$ cat config.mk
export PLATFORM = asap7
export DESIGN_NAME = hsi_mse_accum_flat
export DESIGN_NICKNAME = d
export VERILOG_FILES = /design/src/rtl/hsi_mse_accum_if.sv /design/src/rtl/hsi_mse_accum.sv /design/src/flat_wrapper.sv
export SDC_FILE = /design/constraint.sdc
export NUM_CORES = 2
export LEC_CHECK = 0
export BUFFER_PORTS_ARGS = -buffer_cell BUFx3_ASAP7_75t_R
export CAP_MARGIN = 20
export CORE_AREA = 1 1 37.9 38.1
export CORNER = BC
export CTS_BUF_LIST = BUFx2_ASAP7_75t_R
export DETAILED_ROUTE_END_ITERATION = 8
export DIE_AREA = 0 0 38.9 39.1
export GPL_TIMING_DRIVEN = 0
export PLACE_DENSITY_LB_ADDON = 0.12
export SLEW_MARGIN = 20
export SYNTH_ARGS = -nofsm -noshare
export SYNTH_HDL_FRONTEND = slang
export SYNTH_SLANG_ARGS = --single-unit
$ cat constraint.sdc
# times in ps, capacitances in fF
create_clock -name clk -period 1140 [get_ports clk]
set_input_delay 114 -clock clk [delete_from_list [all_inputs] [get_ports clk]]
set_output_delay 114 -clock clk [all_outputs]
set_load 2 [all_outputs]
$ cat src/rtl/hsi_mse_accum_if.sv
// hsi_mse_accum_if
// Beat-in / result-out bundle for the HSI sum-of-squared-differences accumulator.
//   beats        : beats per vector, sampled on the first beat of a vector (0 means 1)
//   in_valid     : input beat valid
//   in_ready     : accumulator can take a beat
//   data_vctr_1  : spectrum A, lane i at [i*DATA_WIDTH +: DATA_WIDTH]
//   data_vctr_2  : spectrum B, same packing as A
//   out_valid    : result valid
//   out_ready    : consumer takes the result
//   data_sum_out : accumulated sum of squared differences
//   sat          : result saturated, qualified by out_valid
// master = source/consumer side, slave = accumulator side.
interface hsi_mse_accum_if #(
   parameter int DATA_WIDTH     = 16,
   parameter int LANES          = 4,
   parameter int BEAT_CNT_WIDTH = 8,
   parameter int ACC_WIDTH      = 40,
   parameter int WORD_WIDTH     = DATA_WIDTH*LANES
);
   logic [BEAT_CNT_WIDTH-1:0] beats;
   logic                      in_valid;
   logic                      in_ready;
   logic [WORD_WIDTH-1:0]     data_vctr_1;
   logic [WORD_WIDTH-1:0]     data_vctr_2;
   logic                      out_valid;
   logic                      out_ready;
   logic [ACC_WIDTH-1:0]      data_sum_out;
   logic                      sat;

   modport master (
      output beats, in_valid, data_vctr_1, data_vctr_2, out_ready,
      input  in_ready, out_valid, data_sum_out, sat
   );

   modport slave (
      input  beats, in_valid, data_vctr_1, data_vctr_2, out_ready,
      output in_ready, out_valid, data_sum_out, sat
   );
endinterface

$ cat src/rtl/hsi_mse_accum.sv
// hsi_mse_accum
// Pipelined, saturating sum-of-squared-differences accumulator over multi-beat spectra.
//   clk : clock, all state on rising edge
//   rst : asynchronous active-high reset
//   bus : hsi_mse_accum_if slave (beat input handshake, result output handshake)
// Pipeline: S1 lane diff -> S2 lane square -> S3 adder tree -> S4 accumulate.
// One result per vector is held until the consumer takes it.

// Per-lane S1/S2: registered A-B difference, then registered square of its magnitude.
module hsi_mse_lane #(
   parameter int DATA_WIDTH = 16
) (
   input  logic                    clk,
   input  logic                    rst,
   input  logic [DATA_WIDTH-1:0]   a,
   input  logic [DATA_WIDTH-1:0]   b,
   output logic [2*DATA_WIDTH-1:0] sq
);
   logic [DATA_WIDTH:0]   diff_q;
   logic [DATA_WIDTH-1:0] mag;

   // |A-B| never exceeds 2^DATA_WIDTH-1, so the magnitude fits DATA_WIDTH bits
   assign mag = diff_q[DATA_WIDTH] ? (~diff_q[DATA_WIDTH-1:0] + DATA_WIDTH'(1))
                                   : diff_q[DATA_WIDTH-1:0];

   always_ff @(posedge clk or posedge rst) begin
      if (rst) begin
         diff_q <= '0;
         sq     <= '0;
      end else begin
         diff_q <= {1'b0, a} - {1'b0, b};
         sq     <= (2*DATA_WIDTH)'(mag) * (2*DATA_WIDTH)'(mag);
      end
   end
endmodule

module hsi_mse_accum #(
   parameter int DATA_WIDTH     = 16,
   parameter int LANES          = 4,
   parameter int WORD_WIDTH     = DATA_WIDTH*LANES,
   parameter int BEAT_CNT_WIDTH = 8,
   parameter int SUM_WIDTH      = 2*DATA_WIDTH+$clog2(LANES),
   parameter int ACC_WIDTH      = 40
) (
   input  logic           clk,
   input  logic           rst,
   hsi_mse_accum_if.slave bus
);
   // vld_pipe[0]=S1 diff, [1]=S2 square, [2]=S3 tree sum, [3]=S4 acc updated
   localparam int STAGES = 3;

   typedef enum logic [1:0] {IDLE, ACCUM, DRAIN, HOLD} state_t;

   state_t                              state_q, state_d;
   logic                                in_rdy_c, accept, last_beat;
   logic [STAGES:0]                     vld_pipe, last_pipe;
   logic [BEAT_CNT_WIDTH-1:0]           cnt_q, beats_eff;
   logic [LANES-1:0][2*DATA_WIDTH-1:0]  sq;
   logic [SUM_WIDTH-1:0]                tree_sum, sum_q;
   logic [ACC_WIDTH-1:0]                acc_q;
   logic                                sat_q;
   logic [ACC_WIDTH:0]                  acc_nxt;

   // in_ready is forced low while reset is held, not just after the first edge
   assign bus.in_ready     = in_rdy_c & ~rst;
   assign accept           = bus.in_valid & bus.in_ready;
   assign beats_eff        = (bus.beats == '0) ? BEAT_CNT_WIDTH'(1) : bus.beats;
   assign bus.out_valid    = (state_q == HOLD);
   assign bus.data_sum_out = acc_q;
   assign bus.sat          = sat_q;

   hsi_mse_lane #(.DATA_WIDTH(DATA_WIDTH)) u_lane [LANES-1:0] (
      .clk (clk),
      .rst (rst),
      .a   (bus.data_vctr_1),
      .b   (bus.data_vctr_2),
      .sq  (sq)
   );

   always_comb begin
      tree_sum = '0;
      for (int i = 0; i < LANES; i++) tree_sum += SUM_WIDTH'(sq[i]);
   end

   // extra top bit catches the carry that triggers saturation
   assign acc_nxt = {1'b0, acc_q} + (ACC_WIDTH+1)'(sum_q);

   always_ff @(posedge clk or posedge rst) begin
      if (rst) state_q <= IDLE;
      else     state_q <= state_d;
   end

   always_comb begin
      state_d   = state_q;
      in_rdy_c  = 1'b0;
      last_beat = 1'b0;
      case (state_q)
         IDLE: begin
            in_rdy_c = 1'b1;
            if (accept) begin
               last_beat = (beats_eff == BEAT_CNT_WIDTH'(1));
               state_d   = last_beat ? DRAIN : ACCUM;
            end
         end
         ACCUM: begin
            in_rdy_c = 1'b1;
            if (accept && cnt_q == BEAT_CNT_WIDTH'(1)) begin
               last_beat = 1'b1;
               state_d   = DRAIN;
            end
         end
         // only the tagged last beat leaving S4 ends the vector
         DRAIN:   if (vld_pipe[STAGES] && last_pipe[STAGES]) state_d = HOLD;
         HOLD:    if (bus.out_ready) state_d = IDLE;
         default: state_d = IDLE;
      endcase
   end

   always_ff @(posedge clk or posedge rst) begin
      if (rst) begin
         vld_pipe  <= '0;
         last_pipe <= '0;
         sum_q     <= '0;
         cnt_q     <= '0;
         acc_q     <= '0;
         sat_q     <= 1'b0;
      end else begin
         vld_pipe  <= {vld_pipe[STAGES-1:0], accept};
         last_pipe <= {last_pipe[STAGES-1:0], last_beat};
         sum_q     <= tree_sum;
         // counter holds beats still expected after the one being accepted
         if (accept)
            cnt_q <= ((state_q == IDLE) ? beats_eff : cnt_q) - BEAT_CNT_WIDTH'(1);
         if (vld_pipe[STAGES-1]) begin
            if (acc_nxt[ACC_WIDTH] || sat_q) begin
               acc_q <= '1;
               sat_q <= 1'b1;
            end else begin
               acc_q <= acc_nxt[ACC_WIDTH-1:0];
            end
         end
         if (state_q == HOLD && bus.out_ready) begin
            acc_q <= '0;
            sat_q <= 1'b0;
         end
      end
   end
endmodule
$ cat src/flat_wrapper.sv
// flat-port wrapper written by rule: the top's interface ports become plain ports
module hsi_mse_accum_flat 
#(
   parameter int DATA_WIDTH     = 16,
   parameter int LANES          = 4,
   parameter int WORD_WIDTH     = DATA_WIDTH*LANES,
   parameter int BEAT_CNT_WIDTH = 8,
   parameter int SUM_WIDTH      = 2*DATA_WIDTH+$clog2(LANES),
   parameter int ACC_WIDTH      = 40
)
  (clk, rst, bus_beats, bus_in_valid, bus_data_vctr_1, bus_data_vctr_2, bus_out_ready, bus_in_ready, bus_out_valid, bus_data_sum_out, bus_sat);
  hsi_mse_accum_if #(.DATA_WIDTH(DATA_WIDTH), .LANES(LANES), .BEAT_CNT_WIDTH(BEAT_CNT_WIDTH), .ACC_WIDTH(ACC_WIDTH), .WORD_WIDTH(WORD_WIDTH)) bus_i ();
  input  logic clk;
  input  logic rst;
  input wire logic [$bits(bus_i.beats)-1:0] bus_beats;
  input wire logic [$bits(bus_i.in_valid)-1:0] bus_in_valid;
  input wire logic [$bits(bus_i.data_vctr_1)-1:0] bus_data_vctr_1;
  input wire logic [$bits(bus_i.data_vctr_2)-1:0] bus_data_vctr_2;
  input wire logic [$bits(bus_i.out_ready)-1:0] bus_out_ready;
  output wire logic [$bits(bus_i.in_ready)-1:0] bus_in_ready;
  output wire logic [$bits(bus_i.out_valid)-1:0] bus_out_valid;
  output wire logic [$bits(bus_i.data_sum_out)-1:0] bus_data_sum_out;
  output wire logic [$bits(bus_i.sat)-1:0] bus_sat;
  assign bus_i.beats = bus_beats;
  assign bus_i.in_valid = bus_in_valid;
  assign bus_i.data_vctr_1 = bus_data_vctr_1;
  assign bus_i.data_vctr_2 = bus_data_vctr_2;
  assign bus_i.out_ready = bus_out_ready;
  assign bus_in_ready = bus_i.in_ready;
  assign bus_out_valid = bus_i.out_valid;
  assign bus_data_sum_out = bus_i.data_sum_out;
  assign bus_sat = bus_i.sat;
  hsi_mse_accum #(.DATA_WIDTH(DATA_WIDTH), .LANES(LANES), .WORD_WIDTH(WORD_WIDTH), .BEAT_CNT_WIDTH(BEAT_CNT_WIDTH), .SUM_WIDTH(SUM_WIDTH), .ACC_WIDTH(ACC_WIDTH)) u_core (.clk(clk), .rst(rst), .bus(bus_i));
endmodule
==> metrics <==
result of the run=finished clean; CP Class=register to register; DIE WIDTH=about 39 um; layout cell share with drive strength beyond 1=45.4%; Vias per Instance=7.03; CP Launch Type=register; Die Ht=39.1 um; WL final=13.1 mm; WL/cell=roughly 2.1 um; hold buffer count at CTS=0; vias in the first global route=41.8k; cell depth of the worst setup path=31; hold path start=bus_data_vctr_2[43]; CP startpoint=u_core.u_lane[0].diff_q[2]; clk buf depth=3; CP arrival=940 ps; H-tree depth=2; fin worst setup slack=268 ps; Final Max Tran Viols=0; final hold viol count=0; CTS clk-pin slew, worst paths=about 20 ps; crit-path leading delay family=adder cells; crit-path max FO=10; top cells by area, synth=DFFASRHQNx1, FAx1, XNOR2x2; Placeable Area=1360 um2; CTS tree=built; fmax=approximately 1.1 GHz; Initial Util=49.6%; Post-Route Setup TNS=0 ps; CP endpoint kind=register; worst skew pair latency=91 ps; number of diodes=0; Area Overhead vs Synth=7.02%; Post-Synthesis Cells=~5.4k; ANT nets after route=0; fillers=~7.6k; CTS root buffer=BUFx2; cell area after synthesis=676 um2; gr usage total=10.5%; Yosys warnings=1; Slew @ Worst Pin=123 ps; normalized max-slew margin=61.5%; die area=1520 um2; Worst Reg-to-Reg Cells=31; unrepaired setup endpoints after global routing=false; Pre-Repair DR Iteration Count=4; worst hold path type=primary input to register; total CTS buffers=54; drt drc=0; Synth Flop Type=DFFASRHQNx1; Reg2Reg Setup Slack=~270 ps; critical path data required time=1208 ps; grt ovf=0; cell taking the most area after synthesis=DFFASRHQNx1; Final Wtd Congestion=0.589; Post-CTS Setup Inserts=0; Crit-path slowest cell=FAx1; IO Port Bufs=182; Mean Syn Cell Area=approximately 0.13 um2; Max-Cap Viols=0; R2R Path End=u_core.u_lane[0].sq[28]; Final nets=6562; Bufs and invs on worst path=8; Worst path max stage delay=85 ps; detailed placer's ending HPWL=11.3 mm; RR Startpoint=u_core.u_lane[0].diff_q[2]; ys async rst share=100%; 1st-iter DRT viols=around 1k; endpoints failing setup=0; CTS sink cnt=approximately 290; final hold slack=29.6 ps; post-route clock period utilization=76.5%; row count=137; post-synth cell types=53; via count=44.2k; post_cts resized=0; sequential share of the synthesized area=16.0%; share of the synthesized area in the top cell type=~16%; first-pass GRT wire length=approximately 21 mm; Final min period=872 ps; pre-CTS WS=278 ps; crit path to=u_core.u_lane[0].sq[28]; io pins=around 180; Worst Skew=roughly 13 ps; register bit total from synthesis=285; largest net degree at the start of global routing=44
==> worst min-delay path by stage <==
stage / endpoint / cells past startpoint
2_1_floorplan: u_core.last_pipe[1] / 1
3_3_place_gp: u_core.last_pipe[3] / 1
3_5_place_dp: u_core.vld_pipe[1] / 1
4_1_cts: u_core.u_lane[2].diff_q[7] / 2
5_1_grt: u_core.u_lane[2].diff_q[7] / 2
6_report: u_core.u_lane[2].diff_q[11] / 2
==> layer usage <==
layer	up-vias	GRT usage [%]	wire length (um)
M1	16500	-	-
M2	25700	25.1	5130
M3	1807	22.7	6850
M4	212	1.66	923
M5	4	1.42	237
M6	0	0	1
M7	-	0	0
==> sequential cells by signal, summed over array words and instances, names as in the netlist <==
signal,count
u_core.vld_pipe,4
u_core.cnt_q,8
u_core.sum_q,34
u_core.u_lane.diff_q,68
u_core.bus.sat,1
u_core.last_pipe,4
u_core.bus.data_sum_out,40
u_core.u_lane.sq,124
u_core.state_q,2
==> cells in the final DEF (no fill, tap or decap), drive strengths merged, types with 71 or more instances in the layout <==
cell       netlist  layout
AND2           501     501
TIEHI            1     286
AO21           196     196
NAND2          208     208
XOR2           309     309
BUF            163     420
AND3           144     144
MAJ            341     341
DFFASRHQN      285     285
OR3             77      77
OR2            148     148
XNOR2          645     645
INV           1058    1087
OA21           164     164
NOR2           143     143
OA211           71      71
FA             524     524
==> cell usage after synthesis (38+ instances only) <==
| cell | count |
|---|---|
| OA21x2 | 164 |
| FAx1 | 524 |
| AO21x1 | 193 |
| OR3x1 | 77 |
| AND2x2 | 500 |
| XOR2x2 | 306 |
| NAND2x1 | 207 |
| NOR2x1 | 142 |
| AND4x1 | 38 |
| AOI21x1 | 45 |
| OA211x2 | 71 |
| AND3x1 | 144 |
| DFFASRHQNx1 | 285 |
| XNOR2x2 | 643 |
| OR2x2 | 148 |
| MAJx2 | 341 |
| INVx1 | 1058 |
| BUFx2 | 150 |
| OAI21x1 | 67 |
==> through the flow <==
step	util, %	instances	area [um2]
after floorplan	-	5653	688
after CTS	53.1	6282	723
after global placement	52.4	6178	714
after global routing	53.1	6282	723
final	53.1	6282	723
after detailed placement	52.6	6185	717
==> cells by family after synthesis <==
family | count (synthesis) | synth area share (%)
fa+ha+maj | 865 | 22.4
compound gates | 717 | 12.5
buf+inv | 1221 | 8.68
xor+xnor | 954 | 22.6
simple gates | 1324 | 17.7
flops | 285 | 16.0
other cells | 2 | 0.0129
==> cell type report <==
class | instances | area, um2 | area share (%)
multi-input combinational | 3860 | 509 | 70.4
sequential | 285 | 108 | 14.9
inverter | 1058 | 46.3 | 6.40
timing repair buffer | 189 | 18.2 | 2.51
tie | 287 | 12.6 | 1.74
buffer | 163 | 12.4 | 1.71
tap | 343 | 10.0 | 1.38
clock buffer | 68 | 4.96 | 0.685
clock inverter | 29 | 1.82 | 0.252
Power is not shown: default switching activity piles up to over one toggle a cycle in this logic, so the estimate is an artifact.
